`config.mk`:
```
export PLATFORM = asap7
export DESIGN_NAME = inst_fetch_unit
export DESIGN_NICKNAME = d
export VERILOG_FILES = /design/src/rtl/inst_fetch_unit.sv
export SDC_FILE = /design/constraint.sdc
export NUM_CORES = 1
export LEC_CHECK = 0
export BUFFER_PORTS_ARGS = -buffer_cell BUFx2_ASAP7_75t_R
export CAP_MARGIN = 20
export CORE_ASPECT_RATIO = 2
export CORE_UTILIZATION = 40
export CORNER = BC
export CTS_CLUSTER_SIZE = 30
export DETAILED_ROUTE_END_ITERATION = 10
export PLACE_DENSITY_LB_ADDON = 0.1
export SLEW_MARGIN = 20
export SYNTH_ARGS = -nofsm -noshare
export SYNTH_HDL_FRONTEND = slang
export SYNTH_SLANG_ARGS = --single-unit
```
`constraint.sdc`:
```
# times in ps, capacitances in fF
create_clock -name clk -period 340 [get_ports clk]
set_input_delay 102 -clock clk [delete_from_list [all_inputs] [get_ports clk]]
set_output_delay 102 -clock clk [all_outputs]
set_load 10 [all_outputs]
```
`src/rtl/inst_fetch_unit.sv`:
```
// Instruction fetch unit: issues byte addresses to a synchronous-read
// instruction memory, presents the returned word with its address, holds
// the fetch during hazard stalls and inserts two bubbles on a redirect.
module inst_fetch_unit #(
   parameter logic [15:0] RESET_PC = 16'h0000,
   parameter logic [31:0] NOP_INST = 32'h00000013
) (
   input  logic        clk,
   input  logic        rst_n,
   input  logic        stall,
   input  logic        jump_valid,
   input  logic [15:0] jump_target,
   input  logic [31:0] mem_inst,
   output logic [15:0] pc_addr,
   output logic [31:0] inst_out,
   output logic        inst_valid,
   output logic [15:0] inst_pc,
   output logic        jump_stall_en,
   output logic        stall_en,
   output logic [15:0] bubble_count
);

   typedef enum logic [1:0] {BOOT, RUN, FLUSH} fetchState_t;

   fetchState_t state;
   fetchState_t stateNext;

   // pcReg is the next address to issue; respPc/respValid describe the
   // word currently arriving on mem_inst.
   logic [15:0] pcReg;
   logic [15:0] pcRegNext;
   logic [15:0] respPc;
   logic [15:0] respPcNext;
   logic        respValid;
   logic        respValidNext;
   logic [15:0] bubbleCount;

   // State register.
   always_ff @(posedge clk or negedge rst_n) begin
      if (!rst_n) begin
         state <= BOOT;
      end else begin
         state <= stateNext;
      end
   end

   // Next-state and next fetch values; a redirect beats a stall, and any
   // unstalled cycle issues pcReg and moves to RUN whatever the state.
   always_comb begin
      stateNext     = state;
      pcRegNext     = pcReg;
      respPcNext    = respPc;
      respValidNext = respValid;
      if (jump_valid) begin
         pcRegNext     = {jump_target[15:2], 2'b00};
         respValidNext = 1'b0;
         stateNext     = FLUSH;
      end else if (!stall) begin
         respPcNext    = pcReg;
         pcRegNext     = pcReg + 16'd4;
         respValidNext = 1'b1;
         stateNext     = RUN;
      end
   end

   // Fetch address / response tracking registers.
   always_ff @(posedge clk or negedge rst_n) begin
      if (!rst_n) begin
         pcReg     <= RESET_PC;
         respPc    <= RESET_PC;
         respValid <= 1'b0;
      end else begin
         pcReg     <= pcRegNext;
         respPc    <= respPcNext;
         respValid <= respValidNext;
      end
   end

   // Bubble counter, saturating so long runs never wrap back to zero.
   always_ff @(posedge clk or negedge rst_n) begin
      if (!rst_n) begin
         bubbleCount <= 16'h0000;
      end else if (jump_stall_en && (bubbleCount != 16'hFFFF)) begin
         bubbleCount <= bubbleCount + 16'd1;
      end
   end

   // Outputs; a stalled RUN re-issues respPc so mem_inst keeps its word.
   always_comb begin
      stall_en      = stall & ~jump_valid & (state == RUN);
      jump_stall_en = jump_valid | (state == FLUSH);
      inst_valid    = (state == RUN) & respValid & ~jump_valid;
      inst_out      = inst_valid ? mem_inst : NOP_INST;
      inst_pc       = respPc;
      pc_addr       = stall_en ? respPc : pcReg;
      bubble_count  = bubbleCount;
   end

endmodule

```
After elaboration in Yosys (flattened, before gate mapping)
Cells that the tools add are included.
- add/subtract/negate cells: 2
- equality and inequality tests: 4
- muxes and demuxes: 8
- bitwise gates (word level): 7
- reductions and logical operators: 2
- operators by type and width (cell ; number):
    2-to-1 mux 16 bit ; 3
    2-to-1 mux 32 bit ; 1
    adder 16 x 1 -> 16 bit, second input constant ; 1
    adder 16 x 3 -> 16 bit, second input constant ; 1
    inequality test 16 bit, second input constant ; 1
    bitwise AND 1 bit ; 4
    2-to-1 mux 2 bit ; 2
    equality test 2 x 1 -> 1 bit, second input constant ; 1
    equality test 2 bit, second input constant ; 1
    2-to-1 mux 1 bit ; 2
    inequality test 2 x 1 -> 1 bit, second input constant ; 1
    inverter 1 bit ; 2
    AND reduction 2 bit ; 1
    logical AND 1 bit ; 1
    OR 1 bit ; 1
- register bits: 51
- bits of input ports: 52

Longest topological paths before layout
Gate-level depths: netlist of run 1.
- depth after elaboration: 4
- gate-level depth with buffers: 7
- mapped depth without buffers: 6

Worst setup path before layout of run 1
No wires, ideal clock.
- path kind: input port to output port
- from: input jump_valid
- to: output stall_en
- data arrival time: 257.3 ps
- path slack: -19.3 ps
- stages: 7
- cell sequence: BUFx3 > OR3x1 > INVx1 > NAND2x1 > BUFx2 > BUFx2 > INVx1
- longest elaborated chain between the ends: 3
- RTL lines (element ; RTL line ; RTL):
    from (decl) ; 11 ; input logic jump_valid,
    inverter 1 bit ; 90 ; stall_en = stall & ~jump_valid & (state == RUN);
    bitwise AND 1 bit (2 in series) ; 90 ;
    to (decl) ; 19 ; output logic stall_en,
No other way between the ends.

Worst setup path after layout of run 1
- from: input jump_valid
- to: output pc_addr[5]
- longest elaborated chain between the ends: 4
- RTL lines (element ; RTL line ; RTL):
    inverter 1 bit ; 90 ;
    bitwise AND 1 bit (2 in series) ; 90 ;
    2-to-1 mux 16 bit ; 95 ; pc_addr = stall_en ? respPc : pcReg;
    to (decl) ; 14 ; output logic [15:0] pc_addr,
No other way between the ends.

==> impl_metrics.env, run 1 <==
export IMPL_gp_congestion=0.531
export IMPL_ys_warnings_count=1
export IMPL_status="complete, no violations"
export IMPL_hold_violations=0
export IMPL_insertion_delay_ps=44
export IMPL_min_path_type="reg -> reg"
export IMPL_vdd_drop_max_mv=2.73
export IMPL_synth_area_top_cells="DFFASRHQNx1, AND2x2, NAND2x1"
export IMPL_viasPerCell=5.38
export IMPL_crit_fanout=10
export IMPL_syn2layout_area_growth_pct=37.8
export IMPL_clkSinkCount=46
export IMPL_max_freq_mhz=2980
export IMPL_drive_gt1_share_pct=52.9
export IMPL_grt_pass1_vias=3061
export IMPL_grt_total_usage_pct=7.48
export IMPL_finalPower_mw=0.728
export IMPL_maxCapViolCount=0
export IMPL_slew_violations=0
export IMPL_firstDrtPassIters=2
export IMPL_port_buffers=128
export IMPL_cts_tree="built"
export IMPL_cts_root_buf="BUFx4"
export IMPL_p_comb_share_pct=46.7
export IMPL_wl_um=859
export IMPL_synth_top_cells_by_count="DFFASRHQNx1, AND2x2, INVx1, NAND2x1, OA21x2"
export IMPL_rsz0062_at_grt="no"
export IMPL_dr_wl_m3_um=426
export IMPL_ys_ff_latch=46
export IMPL_max_slew_worst_pin_slew_ps=161
export IMPL_clockPowerShare_pct=17.9
export IMPL_synth_cell_types=25
export IMPL_async_flop_share_pct=100
export IMPL_core_region_area_sq_um=95.9
export IMPL_path_delay_family="buffers and inverters"
export IMPL_path_cells="BUFx2, OR3x1, INVx2, NAND2x1, BUFx6f, NAND2x1, OA21x2, BUFx2"
export IMPL_wl_m2_um=255
export IMPL_swShare_pct=43.9
export IMPL_pwr_density_cell_nw_per_um2=13300
export IMPL_seqPwrFrac_pct=35.4
export IMPL_leakagePower_nw=30.7
export IMPL_crit_type="in -> out"
export IMPL_vias=3082
export IMPL_max_stage_delay_ps=25
export IMPL_htreeDepth=2
export IMPL_synth_flop_cell="DFFASRHQNx1"
export IMPL_drt_iter0_drc=17
export IMPL_cp_start_kind="primary input"
export IMPL_cp_data_required_time_ps=238
export IMPL_rows=51
export IMPL_start_util_pct=41.3
export IMPL_crit_buf_inv=4
export IMPL_drc_errors=0
export IMPL_overflow=0
export IMPL_slew_headroom_pct=49.7
export IMPL_clk_pin_slew_ps=20
export IMPL_setup_viol=0
export IMPL_die_w_um=9.04
export IMPL_ys_seq_area_share_pct=44.0
export IMPL_io_pins=135
export IMPL_fp_dieH_um=16.1
export IMPL_p_sw_mw=0.320
export IMPL_period_minus_slack_ps=335
export IMPL_syn_inst=297
export IMPL_cpMaxStageDelayCell="BUFx2"
export IMPL_cp_end_kind="primary output"
export IMPL_clockBufferDepth=2
export IMPL_fin_tns_setup_ps=0
export IMPL_syn_area_per_cell_sq_um=0.134
export IMPL_dp_hpwl_um=693
export IMPL_cts_setup_buffers=0
export IMPL_ant_nets=0
export IMPL_fin_nets=522
export IMPL_fp_dieArea_sq_um=145
export IMPL_yosysMostFrequentCell="DFFASRHQNx1"
export IMPL_numCtsBuffers=5
export IMPL_internal_power_mw=0.408
export IMPL_finClkSkew_ps=3.50
export IMPL_grt_max_degree=47
export IMPL_syn_area_sq_um=39.7
export IMPL_diodes=0
export IMPL_yosys_area_top_type="DFFASRHQNx1"
export IMPL_fin_crit_sh_pct=98.6
export IMPL_wl_m4_um=97
export IMPL_wl_per_cell_um=1.50
export IMPL_synth_top_area_share_pct=44.0
export IMPL_grt_pass1_wl_um=1390
export IMPL_crit_arrival_ps=233
final timing paths:
kind / startpoint / endpoint / slack [ps] / depth (start not counted)
worst max-delay path: jump_valid / pc_addr[5] / 5 / 8
worst min-delay path: bubble_count[15] / bubble_count[15] / 40 / 1
worst max register to register: bubble_count[1] / bubble_count[14] / 113 / 5
worst min register to register: bubble_count[15] / bubble_count[15] / 40 / 1
max in group asynchronous: rst_n / pcReg[2] / 223 / 1
min in group asynchronous: rst_n / inst_pc[13] / 81 / 1
what timing repair did:
item,4_1_cts,5_1_grt
hold buffers,0,0
endpoints found under the setup margin,0,11
endpoints found under the hold margin,0,0
gates resized for setup,0,11
state kept, by name, indices dropped and copies added, names as in the netlist:
register,cells
pcReg,14
state,2
inst_pc,14
bubble_count,16
per-stage QoR:
step | cell area, sq um | hold slack (ps) | util [%] | std cells | setup slack [ps]
global route | 54.6 | 40.7 | 57.0 | 573 | 0.122
finish | 54.6 | 39.8 | 57.0 | 573 | 4.73
CTS | 54.5 | 39.9 | 56.8 | 573 | 1.74
detailed placement | 53.6 | 39.5 | 55.8 | 565 | 1.70
floorplan | 41.9 | 37.8 | - | 345 | 0.546
global placement | 53.6 | 39.8 | 55.8 | 565 | 2.05
routing by layer:
layer,vias to the layer above,global-route usage [%],part of all wire (%)
M1,1224,-,-
M7,-,0,0
M5,0,4.31,9.3
M4,83,3.07,11
M6,0,0,0
M2,1583,13.4,30
M3,192,15.8,50
placed cells by master, fill, tap and decap left out, types with 5 or more instances in the layout:
cell type	Yosys	routed
OR4x1	8	8
OAI21x1	6	6
AND3x1	6	6
DFFASRHQNx1	46	46
XOR2x2	7	7
OA21x2	30	30
BUFx4	0	5
OR3x1	13	13
XNOR2x2	8	8
INVx1	36	34
NAND2x1	35	35
BUFx2	16	118
AO21x1	16	16
OR2x2	11	11
AND2x2	40	40
BUFx3	3	18
TIEHIx1	1	46
worst reg2reg max path: cells and delay by family (launching register included):
| kind | cells | stage delay, ps |
|---|---|---|
| flip-flops | 1 | 57 |
| AND/OR/NAND/NOR | 4 | 148 |
| XOR/XNOR | 1 | 10 |
logic make-up (layout without fill, tap and decap cells):
kind of cell | count (synthesis) | in the layout | synth area share [%]
and+or+nand+nor | 121 | 121 | 27.2
buffers and inverters | 56 | 182 | 7.72
AOI/OAI and AO/OA | 55 | 55 | 13.9
DFF | 46 | 46 | 44.0
xor gates and xnor gates | 17 | 17 | 6.95
other | 2 | 50 | 0.221
layout make-up:
type,instances,area (sq um)
timing repair buffer,137,10.4
multi-input combinational,193,19.1
clock buffer,7,0.816
inverter,37,1.66
tie,50,2.19
fill,561,41.3
sequential,46,17.4
tap,102,2.97
clock inverter,1,0.102
power groups by stage:
| stage | Combinational (mW) | Clock, mW | Sequential (mW) |
|---|---|---|---|
| floorplan | 0.277 | 0 | 0.255 |
| global placement | 0.338 | 0 | 0.263 |
| detailed placement | 0.339 | 0 | 0.263 |
| CTS | 0.340 | 0.133 | 0.258 |
| global route | 0.352 | 0.138 | 0.261 |
| finish | 0.340 | 0.130 | 0.258 |
No activity file was read; power rests on OpenSTA's default activity.
==> run 2: changes to the inputs <==
- ABC_AREA: not set -> 1
==> impl_metrics.env, run 2 <==
export IMPL_synth_cell_types=31
export IMPL_crit_arrival_ps=229
export IMPL_yosys_area_top_type="DFFASRHQNx1"
export IMPL_vias=3518
export IMPL_setup_viol=0
export IMPL_wl_um=1070
export IMPL_multi_input_area_sq_um=23.3
export IMPL_finClkSkew_ps=4.46
export IMPL_max_stage_delay_ps=26
export IMPL_slew_headroom_pct=49.4
export IMPL_drc_errors=0
export IMPL_cts_setup_buffers=0
export IMPL_cp_end_kind="primary output"
export IMPL_cts_root_buf="BUFx4"
export IMPL_grt_max_degree=47
export IMPL_fin_tns_setup_ps=0
export IMPL_fin_nets=581
export IMPL_min_path_type="reg -> reg"
export IMPL_clockBufferDepth=2
export IMPL_cp_data_required_time_ps=238
export IMPL_synth_top_cells_by_count="INVx1, NOR2x1, DFFASRHQNx1, AND2x2, AO21x1"
export IMPL_setup_worst_path_start="jump_valid"
export IMPL_numCtsBuffers=5
export IMPL_slew_violations=0
export IMPL_fp_dieArea_sq_um=162
export IMPL_routed_top_layer="M5"
export IMPL_r2r_cells=6
export IMPL_synth_top_area_share_pct=38.5
export IMPL_cts_tree="built"
export IMPL_fin_crit_sh_pct=97.3
export IMPL_ys_seq_area_share_pct=38.5
export IMPL_drive_gt1_share_pct=39.8
export IMPL_async_flop_share_pct=100
export IMPL_period_minus_slack_ps=331
export IMPL_cp_start_kind="primary input"
export IMPL_r2r_setup_slack_ps=126
export IMPL_wl_m4_um=74
export IMPL_fill_cells=656
export IMPL_leakagePower_nw=30.7
export IMPL_r2r_end="bubble_count[9]"
export IMPL_ys_ff_latch=46
export IMPL_viasPerCell=5.50
export IMPL_regArea_sq_um=17.4
export IMPL_path_common_cell="BUFx2"
export IMPL_insertion_delay_ps=45
export IMPL_wl_per_cell_um=1.66
export IMPL_clkSinkCount=46
export IMPL_syn_area_sq_um=45.3
export IMPL_place_worst_setup_slack_ps=5.24
export IMPL_clk_pin_slew_ps=19
export IMPL_rr_startpoint="bubble_count[10]"
export IMPL_hold_start="bubble_count[15]"
export IMPL_maxCapViolCount=0
export IMPL_layout_common_cells="BUFx2, INVx1, NOR2x1"
export IMPL_syn_inst=359
export IMPL_layout_commonest_cell="BUFx2"
export IMPL_grt_total_usage_pct=8.35
export IMPL_overflow=0
export IMPL_firstDrtPassIters=2
export IMPL_fp_dieH_um=17.0
export IMPL_worst_slack_ps=9.17
export IMPL_rsz0062_at_grt="no"
export IMPL_dr_wl_m3_um=580
export IMPL_yosysMostFrequentCell="INVx1"
export IMPL_largest_reg_flops=16
export IMPL_crit_fanout=13
export IMPL_rows=55
export IMPL_ant_nets=0
export IMPL_path_cells="BUFx2, INVx1, AND3x1, NAND2x1, BUFx6f, NOR2x1, AO21x1, BUFx2"
export IMPL_path_delay_family="buffers and inverters"
export IMPL_diodes=0
export IMPL_port_buffers=128
export IMPL_hold_violations=0
export IMPL_die_w_um=9.52
export IMPL_ys_warnings_count=1
export IMPL_dp_hpwl_um=864
export IMPL_start_util_pct=40.9
export IMPL_htreeDepth=2
export IMPL_crit_type="in -> out"
export IMPL_cp_endpoint="pc_addr[3]"
export IMPL_vdd_drop_max_mv=3.61
export IMPL_hold_slack_ps=41.4
export IMPL_syn_area_per_cell_sq_um=0.126
export IMPL_cpMaxStageDelayCell="BUFx2"
export IMPL_max_freq_mhz=3020
export IMPL_grt_pass1_wl_um=1700
export IMPL_fin_util_pct=54.2
export IMPL_pwr_density_cell_nw_per_um2=14500
export IMPL_status="complete, no violations"
export IMPL_max_slew_worst_pin_slew_ps=162
export IMPL_drt_iter0_drc=44
export IMPL_grt_pass1_vias=3657
export IMPL_synth_flop_cell="DFFASRHQNx1"
export IMPL_wl_m2_um=322
export IMPL_cp_depth=8
export IMPL_io_pins=135
export IMPL_synth_area_top_cells="DFFASRHQNx1, NOR2x1, AND2x2"
export IMPL_syn2layout_area_growth_pct=32.4
export IMPL_gp_congestion=0.569
export IMPL_core_region_area_sq_um=111
export IMPL_crit_buf_inv=4
-- run 2: changes by cell type after synthesis, sizes merged, moves of 15 or more --
cell   change
AO21      +24
NOR2      +51
AOI21     +15
INV       +26
OR3       -16
OA21      -30
-- run 2: cell families after synthesis --
kind of cell	after synthesis	synth area share [%]
AO/OA/AOI/OAI	80	18.6
XOR/XNOR	6	2.16
AND/OR/NAND/NOR	143	30.7
other	2	0.193
buffers and inverters	82	9.85
flip-flops	46	38.5
-- run 2: worst min-delay path by stage --
stage / to / slack [ps] / depth (start not counted)
6_report: bubble_count[15] / 41 / 1
5_1_grt: bubble_count[15] / 42 / 1
4_1_cts: bubble_count[15] / 42 / 1
3_5_place_dp: bubble_count[15] / 42 / 1
3_3_place_gp: bubble_count[15] / 42 / 1
2_1_floorplan: bubble_count[15] / 40 / 1
-- run 2: power by group --
group	switching (mW)	internal [mW]
Sequential	0.0485	0.231
Clock	0.0667	0.0749
Combinational	0.311	0.137
-- run 2: cell type report --
class	instances	area share [%]
sequential	46	29.1
tie	50	3.65
clock buffer	8	1.73
timing repair buffer	134	16.7
tap	110	5.35
multi-input combinational	229	38.9
inverter	63	4.67
-- run 2: what timing repair did --
action / in CTS / in global routing
setup endpoints to repair: 0 / 6
resized for setup: 0 / 6
hold buffers: 0 / 0
-- run 2: per-layer routing --
metal	global-route usage, %	up-vias
M7	0	-
M6	0	0
M5	4.54	0
M4	2.73	102
M3	18.5	194
M2	14.8	1833
M1	-	1389
-- run 2: stage by stage --
stage	total power [mW]	std cells	area, sq um
2_1_floorplan	0.647	407	47.4
3_3_place_gp	0.732	632	58.8
3_5_place_dp	0.735	632	58.8
4_1_cts	0.875	640	59.9
5_1_grt	0.898	640	60.0
6_report	0.869	640	60.0
==> run 3: changes to the inputs <==
- CORE_ASPECT_RATIO: 2 -> not set
- CTS_CLUSTER_SIZE: 30 -> not set
- MAX_ROUTING_LAYER: not set -> M5
==> impl_metrics.env, run 3 (synthesis gave the netlist of run 2 again) <==
export IMPL_status="complete, no violations"
export IMPL_numCtsBuffers=5
export IMPL_r2r_setup_slack_ps=127
export IMPL_hold_violations=0
export IMPL_overflow=0
export IMPL_fill_cells=669
export IMPL_cts_tree="built"
export IMPL_fp_dieArea_sq_um=160
export IMPL_fin_nets=581
export IMPL_start_util_pct=40.6
export IMPL_cp_start_kind="primary input"
export IMPL_cp_data_required_time_ps=238
export IMPL_max_freq_mhz=2990
export IMPL_rows=39
export IMPL_layout_commonest_cell="BUFx2"
export IMPL_clk_pin_slew_ps=30
export IMPL_cp_end_kind="primary output"
export IMPL_wl_um=971
export IMPL_crit_fanout=23
export IMPL_rsz0062_at_grt="no"
export IMPL_hold_end="bubble_count[15]"
export IMPL_fin_tns_setup_ps=0
export IMPL_vdd_drop_max_mv=6.47
export IMPL_grt_pass1_wl_um=1630
export IMPL_finClkSkew_ps=3.94
export IMPL_grt_max_degree=47
export IMPL_drc_errors=0
export IMPL_min_path_type="reg -> reg"
export IMPL_crit_arrival_ps=233
export IMPL_cts_setup_buffers=0
export IMPL_core_region_area_sq_um=111
export IMPL_max_slew_worst_pin_slew_ps=162
export IMPL_firstDrtPassIters=2
export IMPL_ant_nets=0
export IMPL_fp_dieH_um=12.6
export IMPL_crit_type="in -> out"
export IMPL_grt_pass1_vias=3512
export IMPL_slew_headroom_pct=49.3
export IMPL_insertion_delay_ps=41
export IMPL_dp_hpwl_um=767
export IMPL_hold_slack_ps=42.6
export IMPL_io_pins=135
export IMPL_drt_iter0_drc=29
export IMPL_cts_root_buf="BUFx2"
export IMPL_largest_reg_flops=16
export IMPL_grt_total_usage_pct=9.89
export IMPL_maxCapViolCount=0
export IMPL_slew_violations=0
export IMPL_setup_viol=0
export IMPL_rr_startpoint="bubble_count[10]"
export IMPL_port_buffers=128
export IMPL_pwr_density_cell_nw_per_um2=14000
export IMPL_layout_common_cells="BUFx2, INVx1, NOR2x1"
export IMPL_gp_congestion=0.583
export IMPL_clkSinkCount=46
export IMPL_vias=3473
export IMPL_period_minus_slack_ps=335
export IMPL_hold_start="bubble_count[15]"
export IMPL_leakagePower_nw=30.1
export IMPL_diodes=0
export IMPL_fin_crit_sh_pct=98.5
export IMPL_die_w_um=12.6
export IMPL_wl_per_cell_um=1.60
export IMPL_htreeDepth=2
export IMPL_whs_path_depth=1
export IMPL_viasPerCell=5.71
export IMPL_r2r_cells=6
export IMPL_r2r_end="bubble_count[9]"
export IMPL_drive_gt1_share_pct=39.8
export IMPL_syn2layout_area_growth_pct=29.3
export IMPL_clockBufferDepth=2
==> run 3: changes by cell type in the layout (fill, tap and decap cells not counted) <==
cell	delta
BUFx4	-5
BUFx3	-2
INVx3	+1
BUFx2	+9
BUFx8	-3
==> run 3: stage by stage <==
stage	util [%]	area [sq um]	worst slack [ps]	total power [mW]	std cells
2_1_floorplan	-	47.4	9.54	0.647	407
3_3_place_gp	52.0	57.9	7.15	0.730	600
3_5_place_dp	52.0	57.9	7.36	0.733	600
4_1_cts	52.5	58.5	6.03	0.826	608
5_1_grt	52.5	58.6	0.308	0.849	608
6_report	52.5	58.6	5.19	0.820	608
==> run 3: worst max path at each step <==
stage | startpoint | to | slack, ps | depth (start not counted)
floorplan | jump_valid | pc_addr[10] | 10 | 6
global placement | jump_valid | pc_addr[8] | 7 | 8
detailed placement | jump_valid | pc_addr[8] | 7 | 8
CTS | jump_valid | pc_addr[7] | 6 | 8
global route | jump_valid | pc_addr[7] | 0.3 | 8
finish | jump_valid | pc_addr[7] | 5 | 8
==> run 3: final cells by class <==
cell class / count / area, sq um / share of cell area, %
clock buffer: 7 / 0.510 / 0.872
clock inverter: 1 / 0.0729 / 0.125
inverter: 63 / 2.80 / 4.78
multi-input combinational: 229 / 23.3 / 39.8
sequential: 46 / 17.4 / 29.8
tap: 78 / 2.27 / 3.88
tie: 50 / 2.19 / 3.74
timing repair buffer: 134 / 9.97 / 17.0
==> run 3: power breakdown <==
group	switching, mW	internal [mW]	total, mW
clock network	0.0661	0.0292	0.0953
logic	0.309	0.137	0.446
registers	0.0486	0.230	0.279
total	0.423	0.397	0.820
==> run 3: per-layer routing <==
metal  wire (um)  vias to the layer above  track usage [%]
M7             0                        -                -
M6             0                        0                -
M5            72                        0             3.59
M4            45                       97             2.02
M3           481                      185             15.2
M2           372                     1802             16.4
M1             -                     1389                -
==> run 3: what timing repair did <==
item / in CTS / in global routing
resized for setup: 0 / 4
hold buffers: 0 / 0
setup endpoints to repair: 0 / 4
==> run 3: worst max-delay path, cell delays in order <==
cell and delay (ps):
BUFx2 12, INVx1 8, AND3x1 22, NAND2x1 11
BUFx6f 22, NOR2x1 11, AO21x1 13, BUFx2 25
